### src/rtl/pix_pack_pkg.sv
// Shared constants and state encoding for the 1-bit pixel word packer.
// Exports word/frame geometry, counter widths and the packer FSM state enum.
package pix_pack_pkg;

    localparam int WORD_W          = 32;
    localparam int HALF_W          = WORD_W / 2;
    localparam int FRAME_PIXELS    = 307200;
    localparam int WORDS_PER_FRAME = FRAME_PIXELS / WORD_W;
    localparam int WCNT_W          = 14;
    localparam int PCNT_W          = 19;
    localparam int BCNT_W          = $clog2(WORD_W);

    typedef enum logic [1:0] {
        IDLE,
        ACTIVE,
        FLUSH,
        DONE
    } state_t;

endpackage

### src/rtl/pixel_word_packer_if.sv
// Pixel-in / word-out signal bundle of the packer.
// master: camera + FIFO side (drives i*), slave: the packer (drives o*).
interface pixel_word_packer_if;
    import pix_pack_pkg::*;

    logic              iPIX;
    logic              iDVAL;
    logic              iFVAL;
    logic              iENABLE;
    logic              iFULL;
    logic [HALF_W-1:0] oDATA_LO;
    logic [HALF_W-1:0] oDATA_HI;
    logic              oWR;
    logic [WCNT_W-1:0] oWORD_CNT;
    logic              oFRAME_DONE;
    logic              oOVERRUN;
    logic              oBUSY;

    modport master (
        output iPIX, iDVAL, iFVAL, iENABLE, iFULL,
        input  oDATA_LO, oDATA_HI, oWR, oWORD_CNT,
        input  oFRAME_DONE, oOVERRUN, oBUSY
    );

    modport slave (
        input  iPIX, iDVAL, iFVAL, iENABLE, iFULL,
        output oDATA_LO, oDATA_HI, oWR, oWORD_CNT,
        output oFRAME_DONE, oOVERRUN, oBUSY
    );

endinterface

### src/rtl/pix_word_hold.sv
// One-word holding register between the packer and the SDRAM write FIFOs.
// Ports: ld/ld_word offer a word, ld_flush marks a no-drop offer, full is
// back-pressure; wr strobe, rdy (can take a word), drop, pend, data halves.
module pix_word_hold
    import pix_pack_pkg::*;
(
    input  logic              clk,
    input  logic              rst_n,
    input  logic              ld,
    input  logic              ld_flush,
    input  logic [WORD_W-1:0] ld_word,
    input  logic              full,
    output logic              wr,
    output logic              rdy,
    output logic              drop,
    output logic              pend,
    output logic [HALF_W-1:0] data_lo,
    output logic [HALF_W-1:0] data_hi
);

    logic              pend_q, pend_d;
    logic [WORD_W-1:0] word_q, word_d;

    assign wr   = pend_q & ~full;
    // Slot is free now or is being emptied in this very cycle.
    assign rdy  = ~pend_q | wr;
    // A flush offer simply waits; only a live completed word can be lost.
    assign drop = ld & ~rdy & ~ld_flush;

    always_comb begin
        pend_d = pend_q;
        word_d = word_q;
        if (wr) pend_d = 1'b0;
        if (ld && rdy) begin
            pend_d = 1'b1;
            word_d = ld_word;
        end
    end

    always_ff @(posedge clk or negedge rst_n) begin
        if (!rst_n) begin
            pend_q <= 1'b0;
            word_q <= '0;
        end else begin
            pend_q <= pend_d;
            word_q <= word_d;
        end
    end

    assign pend    = pend_q;
    assign data_lo = word_q[HALF_W-1:0];
    assign data_hi = word_q[WORD_W-1:HALF_W];

endmodule

### src/rtl/pixel_word_packer.sv
// Frames the thresholded 1-bit pixel stream on FVAL and packs it into
// 32-bit words (pixel 0 in bit 0). Ports: iCLK, iRST_N, bus (slave side).
module pixel_word_packer
    import pix_pack_pkg::*;
#(
    parameter int MAX_PIX = FRAME_PIXELS
)
(
    input  logic                iCLK,
    input  logic                iRST_N,
    pixel_word_packer_if.slave  bus
);

    localparam logic [PCNT_W-1:0] PIX_LIM  = PCNT_W'(MAX_PIX);
    localparam logic [BCNT_W-1:0] LAST_BIT = BCNT_W'(WORD_W - 1);

    state_t            state_q, state_d;
    logic              fval_q;
    logic [BCNT_W-1:0] bit_q, bit_d;
    logic [WORD_W-1:0] pack_q, pack_d;
    logic [PCNT_W-1:0] pix_q, pix_d;
    logic [WCNT_W-1:0] wcnt_q, wcnt_d;
    logic              done_q, done_d;
    logic              ovr_q, ovr_d;
    logic              cap_hit;

    logic              ld, ld_flush;
    logic [WORD_W-1:0] ld_word;
    logic              wr, hold_rdy, hold_drop, hold_pend;

    pix_word_hold u_hold (
        .clk      (iCLK),
        .rst_n    (iRST_N),
        .ld       (ld),
        .ld_flush (ld_flush),
        .ld_word  (ld_word),
        .full     (bus.iFULL),
        .wr       (wr),
        .rdy      (hold_rdy),
        .drop     (hold_drop),
        .pend     (hold_pend),
        .data_lo  (bus.oDATA_LO),
        .data_hi  (bus.oDATA_HI)
    );

    always_comb begin
        state_d  = state_q;
        bit_d    = bit_q;
        pack_d   = pack_q;
        pix_d    = pix_q;
        wcnt_d   = wcnt_q;
        done_d   = 1'b0;
        cap_hit  = 1'b0;
        ld       = 1'b0;
        ld_flush = 1'b0;
        ld_word  = pack_q;

        if (wr && wcnt_q != '1) wcnt_d = wcnt_q + 1'b1;

        unique case (state_q)
            IDLE: begin
                if (bus.iFVAL && !fval_q && bus.iENABLE) begin
                    state_d = ACTIVE;
                    bit_d   = '0;
                    pack_d  = '0;
                    pix_d   = '0;
                    wcnt_d  = '0;
                end
            end
            ACTIVE: begin
                // FVAL low gates the pixel of this cycle as well.
                if (!bus.iFVAL) begin
                    state_d = (bit_q != '0) ? FLUSH : DONE;
                end else if (bus.iDVAL) begin
                    if (pix_q < PIX_LIM) begin
                        pix_d = pix_q + 1'b1;
                        bit_d = bit_q + 1'b1;
                        if (bit_q == LAST_BIT) begin
                            ld                  = 1'b1;
                            ld_word[WORD_W-1]   = bus.iPIX;
                            pack_d              = '0;
                        end else begin
                            pack_d[bit_q] = bus.iPIX;
                        end
                    end else begin
                        cap_hit = 1'b1;
                    end
                end
            end
            FLUSH: begin
                // Unwritten bits of pack_q are already zero.
                ld       = 1'b1;
                ld_flush = 1'b1;
                if (hold_rdy) state_d = DONE;
            end
            DONE: begin
                if (!hold_pend || wr) begin
                    done_d  = 1'b1;
                    state_d = IDLE;
                end
            end
            default: state_d = IDLE;
        endcase
    end

    assign ovr_d = ovr_q | cap_hit | hold_drop;

    always_ff @(posedge iCLK or negedge iRST_N) begin
        if (!iRST_N) begin
            state_q <= IDLE;
            fval_q  <= 1'b0;
            bit_q   <= '0;
            pack_q  <= '0;
            pix_q   <= '0;
            wcnt_q  <= '0;
            done_q  <= 1'b0;
            ovr_q   <= 1'b0;
        end else begin
            state_q <= state_d;
            fval_q  <= bus.iFVAL;
            bit_q   <= bit_d;
            pack_q  <= pack_d;
            pix_q   <= pix_d;
            wcnt_q  <= wcnt_d;
            done_q  <= done_d;
            ovr_q   <= ovr_d;
        end
    end

    assign bus.oWR         = wr;
    assign bus.oWORD_CNT   = wcnt_q;
    assign bus.oFRAME_DONE = done_q;
    assign bus.oOVERRUN    = ovr_q;
    assign bus.oBUSY       = (state_q != IDLE);

endmodule

### src/flat_wrapper.sv
// flat-port wrapper written by rule: the top's interface ports become plain ports
module pixel_word_packer_flat import pix_pack_pkg::*;
#(
    parameter int MAX_PIX = FRAME_PIXELS
)
  (iCLK, iRST_N, bus_iPIX, bus_iDVAL, bus_iFVAL, bus_iENABLE, bus_iFULL, bus_oDATA_LO, bus_oDATA_HI, bus_oWR, bus_oWORD_CNT, bus_oFRAME_DONE, bus_oOVERRUN, bus_oBUSY);
  pixel_word_packer_if bus_i ();
  input  logic iCLK;
  input  logic iRST_N;
  input wire logic [$bits(bus_i.iPIX)-1:0] bus_iPIX;
  input wire logic [$bits(bus_i.iDVAL)-1:0] bus_iDVAL;
  input wire logic [$bits(bus_i.iFVAL)-1:0] bus_iFVAL;
  input wire logic [$bits(bus_i.iENABLE)-1:0] bus_iENABLE;
  input wire logic [$bits(bus_i.iFULL)-1:0] bus_iFULL;
  output wire logic [$bits(bus_i.oDATA_LO)-1:0] bus_oDATA_LO;
  output wire logic [$bits(bus_i.oDATA_HI)-1:0] bus_oDATA_HI;
  output wire logic [$bits(bus_i.oWR)-1:0] bus_oWR;
  output wire logic [$bits(bus_i.oWORD_CNT)-1:0] bus_oWORD_CNT;
  output wire logic [$bits(bus_i.oFRAME_DONE)-1:0] bus_oFRAME_DONE;
  output wire logic [$bits(bus_i.oOVERRUN)-1:0] bus_oOVERRUN;
  output wire logic [$bits(bus_i.oBUSY)-1:0] bus_oBUSY;
  assign bus_i.iPIX = bus_iPIX;
  assign bus_i.iDVAL = bus_iDVAL;
  assign bus_i.iFVAL = bus_iFVAL;
  assign bus_i.iENABLE = bus_iENABLE;
  assign bus_i.iFULL = bus_iFULL;
  assign bus_oDATA_LO = bus_i.oDATA_LO;
  assign bus_oDATA_HI = bus_i.oDATA_HI;
  assign bus_oWR = bus_i.oWR;
  assign bus_oWORD_CNT = bus_i.oWORD_CNT;
  assign bus_oFRAME_DONE = bus_i.oFRAME_DONE;
  assign bus_oOVERRUN = bus_i.oOVERRUN;
  assign bus_oBUSY = bus_i.oBUSY;
  pixel_word_packer #(.MAX_PIX(MAX_PIX)) u_core (.iCLK(iCLK), .iRST_N(iRST_N), .bus(bus_i));
endmodule
### config.mk
export PLATFORM = asap7
export DESIGN_NAME = pixel_word_packer_flat
export DESIGN_NICKNAME = d
export VERILOG_FILES = /design/src/rtl/pix_pack_pkg.sv /design/src/rtl/pixel_word_packer_if.sv /design/src/rtl/pix_word_hold.sv /design/src/rtl/pixel_word_packer.sv /design/src/flat_wrapper.sv
export SDC_FILE = /design/constraint.sdc
export NUM_CORES = 1
export LEC_CHECK = 0
export ABC_AREA = 1
export BUFFER_PORTS_ARGS = -buffer_cell BUFx4_ASAP7_75t_R
export CORE_ASPECT_RATIO = 0.75
export CORE_MARGIN = 1
export CORE_UTILIZATION = 45
export CORNER = TC
export DETAILED_ROUTE_END_ITERATION = 6
export SKIP_CTS_REPAIR_TIMING = 1
export SYNTH_ARGS = -nofsm -noshare
export SYNTH_HDL_FRONTEND = slang
export SYNTH_SLANG_ARGS = --single-unit
### constraint.sdc
# times in ps, capacitances in fF
create_clock -name iCLK -period 700 [get_ports iCLK]
set_clock_uncertainty 10 [all_clocks]
set_input_delay 175 -clock iCLK [delete_from_list [all_inputs] [get_ports iCLK]]
set_output_delay 175 -clock iCLK [all_outputs]
set_load 1 [all_outputs]
# == After elaboration in Yosys (flattened, before gate mapping) ==
# Cells that the tools add are included.
# op_classes
n_addsub,3
multipliers,0
div,0
order_cmp,3
n_eq_ne,12
shift,0
mux,47
bitwise_logic,10
reduce_logical,15
# ops
operator,count
32-bit two-way mux,5
19-bit two-way mux,4
32-bit case mux with 2 select lines,1
14-bit two-way mux,3
19-bit case mux with 2 select lines,1
32-bit bitwise mux,1
1-bit two-way mux,20
5-bit two-way mux,4
"19-bit by 1-bit adder with 19-bit output, second input constant",1
"19-bit < comparator, second input constant",1
"14-bit by 1-bit adder with 14-bit output, second input constant",1
"14-bit != test, second input constant",1
5-bit case mux with 2 select lines,1
2-bit two-way mux,4
"2-bit != test, second input constant",4
2-bit case mux with 4 select lines,1
"5-bit by 6-bit < comparator with 1-bit output, second input constant",1
"2-bit by 1-bit != test with 1-bit output, second input constant",3
2-bit nonzero test,3
"5-bit by 1-bit adder with 5-bit output, second input constant",1
1-bit demux with 5-bit select,1
"5-bit == test, second input constant",1
"5-bit by 1-bit greater-or-equal comparator with 1-bit output, second input constant",1
1-bit logical AND,5
12 further kinds,21
# totals
reg_bits,108
latch_bits,0
mem_bits_rw,0
romBits,0
input_bits,7
word_cells,100
mem_count,0

# == Depth between registers and ports, before layout ==
# Gate-level depths: netlist (run 1).
# logic_depth
word_depth,10
ltp_mapped,9
ltp_nobuf,9

# == Cells and area by module ==
# Synthesis (run 1) repeated with hierarchy kept, for this count alone.
# hier_totals
cells_unflattened,727
area_unflattened_um2,98.692
# by_module_without_submodules
mod,instances,cells_each,area_each_um2
pixel_word_packer,1,548,74.387
pix_word_hold,1,179,24.305

# == Worst setup path before layout (run 1) ==
# OpenSTA, ideal clock, no wires.
# synth_timing
path_kind,input -> register
startpoint,input port bus_iENABLE
endpoint,register u_core.pack_q[25]
setup_time_ps,24.4
t_arrival_ps,349.9
required_time_ps,665.6
setup_slack_ps,315.7
cell_stages,7
path_buffers,1
cell_sequence,AND3x1 -> NAND2x1 -> OAI21x1 -> BUFx3 -> NAND2x1 -> NOR2x1 -> AOI21x1
# synth_via
elab_chain_cells,3
# synth_rtl
item,line,rtl
from (decl),flat_wrapper.sv:13,input wire logic [$bits(bus_i.iENABLE)-1:0] bus_iENABLE;
1-bit logical AND,pixel_word_packer.sv:62,if (bus.iFVAL && !fval_q && bus.iENABLE) begin
2-bit by 1-bit != test with 1-bit output (no source line),n/a,
5-bit AND reduction (no source line),n/a,
to (signal assigned),pixel_word_packer.sv:122,pack_q <= pack_d;
to (decl),pixel_word_packer.sv:20,"logic [WORD_W-1:0] pack_q, pack_d;"
# Every way passes these cells.
# A chain may end at the register's enable or synchronous reset.

# == Worst setup path in the final report (run 1) ==
# layout_timing
startpoint,input port bus_iFVAL
endpoint,register u_core.pack_q[13]
# layout_via
elab_chain_cells,4
word_cells_on_any_way,5
classes_between,eq/ne (2); reduce/logical (3)
# layout_rtl
item,line,rtl
from (decl),flat_wrapper.sv:12,input wire logic [$bits(bus_i.iFVAL)-1:0] bus_iFVAL;
1-bit logical AND (2 in a row),pixel_word_packer.sv:62,
2-bit by 1-bit != test with 1-bit output (no source line),n/a,
5-bit AND reduction (no source line) (*),n/a,
# Every way passes the cells marked *; elsewhere a longest branch is shown, timed or not.

==> results of run 1 <==
[cells in the mapped netlist (all sizes together), types with 6 or more instances]
cell       instances
INV              137
DFFASRHQN        107
NAND2             90
NOR2              79
OAI21             68
NAND3             42
AO21              39
AOI21             37
BUF               27
AND3              23
AND2              15
OR3               12
OA21              10
XOR2               6
[sequential cells by signal (all words and copies together), names as in the netlist, 2 cells and up]
register and flops:
u_core.bit_q 5, u_core.bus.oWORD_CNT 14, u_core.pack_q 31, u_core.pix_q 19
u_core.state_q 2, u_core.u_hold.word_q 32
[per-stage QoR]
stage | worst slack [ps] | util (%)
final | 223.0 | 51.98
after global routing | 215.7 | 51.98
after CTS | 233.8 | 51.98
after detailed placement | 156.3 | 50.96
after global placement | 164.8 | 50.96
after floorplan | 315.7 | -
[path summary, 6_finish.rpt]
path / cells after the start / slack (ps) / start / end
hold reg to reg: 1 / 45 / u_core.u_hold.word_q[22] / u_core.u_hold.word_q[22]
min in group asynchronous: 1 / 122 / iRST_N / u_core.u_hold.word_q[18]
setup / recovery: 9 / 223 / bus_iFVAL / u_core.pack_q[13]
setup reg to reg: 8 / 248 / u_core.state_q[1] / u_core.pack_q[13]
hold / removal: 1 / 45 / u_core.u_hold.word_q[22] / u_core.u_hold.word_q[22]
max in group asynchronous: 2 / 412 / iRST_N / u_core.pack_q[11]
[critical path: cells and delay by family]
kind	cells	cell delay [ps]
buffers and inverters	3	136
AND/OR/NAND/NOR	4	98
AO/OA/AOI/OAI	2	84
[cell type report]
type / instances / area, um^2 / share of cell area (%)
multi-input combinational: 432 / 45.29 / 42.04
sequential: 107 / 40.56 / 37.66
timing repair buffer: 63 / 6.328 / 5.874
inverter: 137 / 6.080 / 5.644
tie: 107 / 4.680 / 4.345
tap: 92 / 2.683 / 2.491
clock buffer: 15 / 2.012 / 1.868
clock inverter: 1 / 0.08748 / 0.08121
[cells by family (layout without fill, tap and decap cells)]
logic type / after synthesis / in the layout / share of synthesized area [%]
AOI/OAI and AO/OA: 158 / 158 / 18.29
xor gates and xnor gates: 6 / 6 / 1.020
buffers and inverters: 164 / 216 / 8.991
DFF: 107 / 107 / 42.98
other: 1 / 107 / 0.04635
and+or+nand+nor: 268 / 268 / 28.67
[layer usage]
metal	global-route usage, %	vias up	routed length [um]
M2	19.87	3486	751
M6	0	0	0
M3	15.72	207	837
M4	2.164	46	86
M5	1.667	0	39
M7	0	-	0
M1	-	2397	-
[power by group]
| group | internal [mW] | switching, mW |
|---|---|---|
| clock | 0.0552 | 0.0597 |
| sequential | 0.227 | 0.0547 |
| combinational | 0.136 | 0.219 |
==> impl_metrics.toml, run 1 <==
[layout]
final_nets = 864
layout_common_cells = "INVx1, DFFASRHQNx1, TIEHIx1"
finalInstanceArea_um2 = 107.7
fin_cells = 954
syn2layout_area_growth_pct = 14.14
layout_commonest_cell = "INVx1"
fillers = 1129
drive_gt1_share_pct = 14.50
n_antenna_cell = 0

[drt]
vias = 6136
wirelength_mm = 1.715
remaining_drc_errors = 0
drt_first_pass_iters = 4
ant_nets = 0
wl_per_cell_um = 1.798
drtIter0Drc = 93
avgViaCountPerCell = 6.432

[cts]
cts_made_buffers = 9
clockBufferDepth = 2
clk_pin_slew_ps = 32
clock_latency_ps = 70
htree_levels = 3
clockRootBuffer = "BUFx4"
cts_sinks = 107
cts_tree = "built"

[timing]
setup_viol = 0
setup_tns_ps = 0
fmax_mhz = 2096
slew_viol_final = 0
period_share_pct = 68.14
worst_pin_slew_ps = 234.6
finalHoldViolCount = 0
max-slew-margin-rel_pct = 26.70
period_needed_ps = 477.0
rsz0062_at_grt = "no"
timing.hold.ws_ps = 44.87

[placement]
post-dp-hpwl_mm = 1.221
gp_congestion = 0.5358
place_inst = 938
io_buffers = 56
post_dp_cell_area_um2 = 105.6

[setup_path]
critPathCaptureType = "flop"
worstSetupPathType = "in -> reg"
cp_max_fo = 42
worstPathArrival_ps = 516
crit_slowest_cell = "BUFx3"
required_ps = 739
worstPathCellList = "BUFx4 -> AND3x1 -> NAND2x1 -> BUFx3 -> OAI21x1 -> BUFx3 -> NAND2x1 -> NOR2x1 -> AOI21x1"
worstSetupStartpointType = "primary input"
cpPeakStageDelay_ps = 75

[grt]
grtUsageTotal_pct = 8.057
grt_overflow_total = 0
grt_first_pass_wirelength_mm = 2.843
grt_pass1_vias = 5836
grt_max_degree = 82

[yosys]
synth_top_cell_area_share_pct = 42.98
synth-seq-cells = 107
synth-main-ff-cell = "DFFASRHQNx1"
ys_top_cells_by_area = "DFFASRHQNx1, OAI21x1, NAND2x1"
yosysWarningCount = 1
syn_avg_cell_area_um2 = 0.1341
netlist_instances = 704
yosys.area.top_type = "DFFASRHQNx1"
syn_area_um2 = 94.38
ys_types = 29
synthArstFlopShare_pct = 100.0
seq_area_frac_synth_pct = 42.98

[die]
pin_count = 57
die_w_um = 18.72
dieArea_um2 = 272.3
die_h_um = 14.54
coreArea_um2 = 207.2
num_rows = 46
initial_utilization_pct = 45.54

[pwr]
p_per_area_nw_per_um2 = 6980
ir_drop_v = 0.002888
finalPower_mw = 0.7518
p_leak_nw = 77.30

[outcome]
status = "finished clean"

[min_path]
min_path_type = "reg -> reg"

[job]
maxCapViolCount = 0
(Power assumes the default switching activity.)
==> inputs of run 2 (changes only) <==
==> constraint.sdc (replaced) <==
# times in ps, capacitances in fF
create_clock -name iCLK -period 450 [get_ports iCLK]
set_clock_uncertainty 10 [all_clocks]
set_input_delay 112.5 -clock iCLK [delete_from_list [all_inputs] [get_ports iCLK]]
set_output_delay 112.5 -clock iCLK [all_outputs]
set_load 1 [all_outputs]
==> run 2 against run 1 <==
  * Critical path depth unchanged
  * Non-clock buffer count increased by 4
  * Global-route usage about the same
  * Clock-buffer cell count decreased by 1
  * Via count increased by 1.6%
  * Sequential power increased by 55%
  * Flip-flop and latch count unchanged
  * Cell count increased by 0.42%
  * Highest routed layer unchanged
  * Wire length increased by 0.76%
  * Combinational power increased by 59%
==> impl_metrics.toml, run 2 (synthesized netlist as in run 1, its figures left out) <==
[drt]
m3WireLength_um = 843
drt_first_pass_iters = 3
wl_per_cell_um = 1.804
wl_m4_um = 107
drt-m2-wl_um = 740
avgViaCountPerCell = 6.506
remaining_drc_errors = 0
top_layer = "M5"
drtIter0Drc = 76
ant_nets = 0
vias = 6233
wirelength_mm = 1.728

[die]
coreArea_um2 = 207.2
num_rows = 46
dieArea_um2 = 272.3
initial_utilization_pct = 45.54
die_w_um = 18.72
die_h_um = 14.54
pin_count = 57

[layout]
reg.largest.list = "u_core.u_hold.word_q x32, u_core.pack_q x31, u_core.pix_q x19"
layout_common_cells = "INVx1, DFFASRHQNx1, TIEHIx1"
largest_register_ffs = 32
syn2layout_area_growth_pct = 14.58
regMostFlops = "u_core.u_hold.word_q"
final_nets = 868
drive_gt1_share_pct = 14.90
n_antenna_cell = 0
fin_cells = 958
layout_commonest_cell = "INVx1"

[grt]
grt_first_pass_wirelength_mm = 2.846
grt_overflow_total = 0
grt_max_degree = 64
grt_pass1_vias = 5871
grtUsageTotal_pct = 8.017

[cts]
cts_sinks = 107
cts_made_buffers = 9
clock_latency_ps = 68
cts_tree = "built"
htree_levels = 3
clockBufferDepth = 2
clockRootBuffer = "BUFx4"
clk_pin_slew_ps = 29

[timing]
slew_viol_final = 0
period_share_pct = 80.22
fmax_mhz = 2770
setup_tns_ps = 0
period_needed_ps = 361.0
setup_viol = 0
max-slew-margin-rel_pct = 49.72
rsz0062_at_grt = "no"
finalHoldViolCount = 0
worst_pin_slew_ps = 160.9

[placement]
place_inst = 942
io_buffers = 56
post-dp-hpwl_mm = 1.255
gp_congestion = 0.5397

[min_path]
min_path_type = "in -> reg"

[setup_path]
critPathCaptureType = "flop"
worstSetupStartpointType = "flop"
cp_max_fo = 23
worstPathArrival_ps = 400
required_ps = 489
worstSetupPathType = "reg -> reg"

[job]
maxCapViolCount = 0

[pwr]
p_per_area_nw_per_um2 = 10800
ir_drop_v = 0.004403
p_leak_nw = 78.16

[outcome]
status = "finished clean"
[run 2: cell types whose count changed in the layout (fill, tap and decap cells not counted), sizes merged]
cell / previous run / this run
INV: 138 / 139
BUF: 78 / 81
[run 2: final cells by class]
cell class	count	area, um^2
multi-input cells	432	45.29
inverters	137	6.080
clock inverters	2	0.1604
well taps	92	2.683
clock buffers	14	1.779
repair buffers	67	6.911
flip-flops and latches	107	40.56
tie cells	107	4.680
fillers	1133	99.10
[run 2: report_power, final]
group | internal (mW) | switching (mW)
clock | 0.0757 | 0.0928
combinational | 0.217 | 0.346
sequential | 0.353 | 0.0832
total | 0.646 | 0.522
[run 2: worst paths after layout]
path	startpoint	endpoint	slack (ps)	depth (start not counted)
max in group asynchronous	iRST_N	u_core.u_hold.word_q[29]	278	2
worst min-delay path	bus_iFVAL	u_core.fval_q	42	1
worst max register to register	u_core.state_q[1]	u_core.pack_q[4]	89	9
worst min register to register	u_core.u_hold.word_q[12]	u_core.u_hold.word_q[12]	45	1
worst max-delay path	u_core.state_q[1]	u_core.pack_q[4]	89	9
min in group asynchronous	iRST_N	u_core.bus.oWORD_CNT[8]	43	1
[run 2: critical path, cell delays in order, from the launching register on]
cell and delay (ps):
DFFASRHQNx1 88, INVx2 25, NOR2x2 26, INVx1 30
NOR2x2 36, INVx2 54, NOR2x1 29, INVx1 16
NAND2x1 11, OAI21x1 13
[run 2: per-stage QoR]
stage                     area (um^2)  util (%)  total power [mW]  hold WS (ps)  setup WS [ps]
after floorplan                 99.01         -            0.8922         44.88          128.2
after global placement          106.2     51.25             1.005         46.60          72.06
after detailed placement        106.2     51.25             1.012         46.98          65.95
after CTS                       108.1     52.18             1.176         39.50          89.61
after global routing            108.1     52.18             1.219         36.39          69.51
final                           108.1     52.18             1.168         42.24          89.02
[run 2: per-layer routing]
layer	GRT usage, %	up-vias
M4	2.019	46
M3	15.86	257
M2	19.69	3525
M7	0	-
M5	1.606	0
M6	0	0
M1	-	2405
==> inputs of run 3 (changes only) <==
==> constraint.sdc (replaced) <==
# times in ps, capacitances in fF
create_clock -name iCLK -period 335 [get_ports iCLK]
set_clock_uncertainty 10 [all_clocks]
set_input_delay 83.75 -clock iCLK [delete_from_list [all_inputs] [get_ports iCLK]]
set_output_delay 83.75 -clock iCLK [all_outputs]
set_load 1 [all_outputs]
==> run 3 against run 2 <==
  * Combinational power rose by 43%
  * Worst hold slack got worse by 27 ps
  * Critical path depth fell by 2
  * Critical endpoint is now u_core.pack_q[11]
  * Largest cell class unchanged
  * Highest routed layer unchanged
==> impl_metrics.toml, run 3 (synthesized netlist as in run 1, its figures left out) <==
[outcome]
status = "finished clean"

[die]
initial_utilization_pct = 45.54
die_h_um = 14.54
coreArea_um2 = 207.2
num_rows = 46
pin_count = 57
die_w_um = 18.72
dieArea_um2 = 272.3

[layout]
layout_common_cells = "INVx1, DFFASRHQNx1, TIEHIx1"
syn2layout_area_growth_pct = 16.65
n_antenna_cell = 0
layout_commonest_cell = "INVx1"
regMostFlops = "u_core.u_hold.word_q"
largest_register_ffs = 32
final_nets = 889
drive_gt1_share_pct = 16.82
reg.largest.list = "u_core.u_hold.word_q x32, u_core.pack_q x31, u_core.pix_q x19"

[drt]
wl_per_cell_um = 1.753
drt-m2-wl_um = 734
m3WireLength_um = 808
remaining_drc_errors = 0
drtIter0Drc = 101
ant_nets = 0
vias = 6339
drt_first_pass_iters = 4
wirelength_mm = 1.714
avgViaCountPerCell = 6.482
wl_m4_um = 135

[cts]
clockRootBuffer = "BUFx4"
cts_tree = "built"
clk_pin_slew_ps = 30
cts_sinks = 107
cts_made_buffers = 9
htree_levels = 3
clock_latency_ps = 68
clockBufferDepth = 2

[grt]
grt_max_degree = 43
grt_first_pass_wirelength_mm = 2.825
grt_pass1_vias = 5936
grt_overflow_total = 0
grtUsageTotal_pct = 7.976

[timing]
max-slew-margin-rel_pct = 61.96
worst_pin_slew_ps = 121.7
fmax_mhz = 3094
finalHoldViolCount = 0
setup_viol = 0
rsz0062_at_grt = "no"
period_share_pct = 96.49
period_needed_ps = 323.3
slew_viol_final = 0
setup_tns_ps = 0

[setup_path]
crit_slowest_cell = "DFFASRHQNx1"
critPathCaptureType = "flop"
worstPathCellList = "AND2x2 -> NAND2x1 -> OAI21x1 -> BUFx10 -> NAND2x1 -> NOR2x1 -> AOI21x1"
ff2ff_path_depth = 7
worstSetupStartpointType = "flop"
rrSetupSlack_ps = 12
cp_max_fo = 42
cpPeakStageDelay_ps = 84
crit_top_cell = "NAND2x1"
cp_top_family = "simple AND/OR/NAND/NOR gates"
path_buf_inv = 1
required_ps = 374
worstPathArrival_ps = 363
rr_startpoint = "u_core.state_q[1]"
r2r-end = "u_core.pack_q[11]"
worstSetupPathType = "reg -> reg"

[placement]
gp_congestion = 0.5501
io_buffers = 56
post-dp-hpwl_mm = 1.300

[min_path]
min_path_type = "in -> async"

[job]
maxCapViolCount = 0

[pwr]
p_leak_nw = 81.98
finalPower_mw = 1.584
p_per_area_nw_per_um2 = 14390
ir_drop_v = 0.004862
## run 3: per-layer routing
metal,vias up,part of all wire (%),global-route usage (%)
M1,2446,-,-
M2,3537,43,19.96
M3,304,47,15.26
M4,52,7.9,2.252
M5,0,2.1,1.637
M6,0,0,0
M7,-,0,0
## run 3: how the worst max path moves through the flow
stage                                        from                        to  depth (start not counted)
after floorplan           u_core.bus.oWORD_CNT[0]  u_core.bus.oWORD_CNT[11]                          9
after global placement                bus_iENABLE          u_core.pix_q[10]                          8
after detailed placement                bus_iFVAL   u_core.u_hold.word_q[9]                          8
after CTS                       u_core.state_q[1]                 bus_oBUSY                          3
after global routing            u_core.state_q[0]          u_core.pack_q[4]                          7
final                           u_core.state_q[1]         u_core.pack_q[11]                          7
## run 3: final cells by class
cell class / instances / area [um^2]
clock inverter: 3 / 0.2624
tie: 107 / 4.680
timing repair buffer: 88 / 9.156
sequential: 107 / 40.56
tap: 92 / 2.683
clock buffer: 12 / 1.371
fill: 1145 / 97.15
inverter: 137 / 6.094
multi-input combinational: 432 / 45.29
## run 3: worst reg2reg max path, stage delays in order (launching register included)
cell and delay, ps:
DFFASRHQNx1 84, AND2x2 41, NAND2x1 23, OAI21x1 25, BUFx10 37, NAND2x1 50, NOR2x1 18, AOI21x1 17
## run 3: power by group
group | switching (mW) | internal (mW) | total (mW) | leakage, nW
Sequential | 0.105 | 0.474 | 0.578 | 16.3
Combinational | 0.478 | 0.326 | 0.804 | 63.7
Clock | 0.123 | 0.0787 | 0.202 | 2.00
Total | 0.705 | 0.879 | 1.58 | 82.0
## run 3: through the flow
stage,instances,cell area (um^2),hold WS (ps),worst slack [ps],util (%)
finish,978,110.1,15.57,11.75,53.12
global route,978,110.1,15.46,1.759,53.12
CTS,978,110.1,17.54,9.247,53.12
detailed placement,963,108.4,46.60,9.375,52.33
global placement,963,108.4,46.74,13.47,52.33
floorplan,810,99.01,44.88,26.25,-
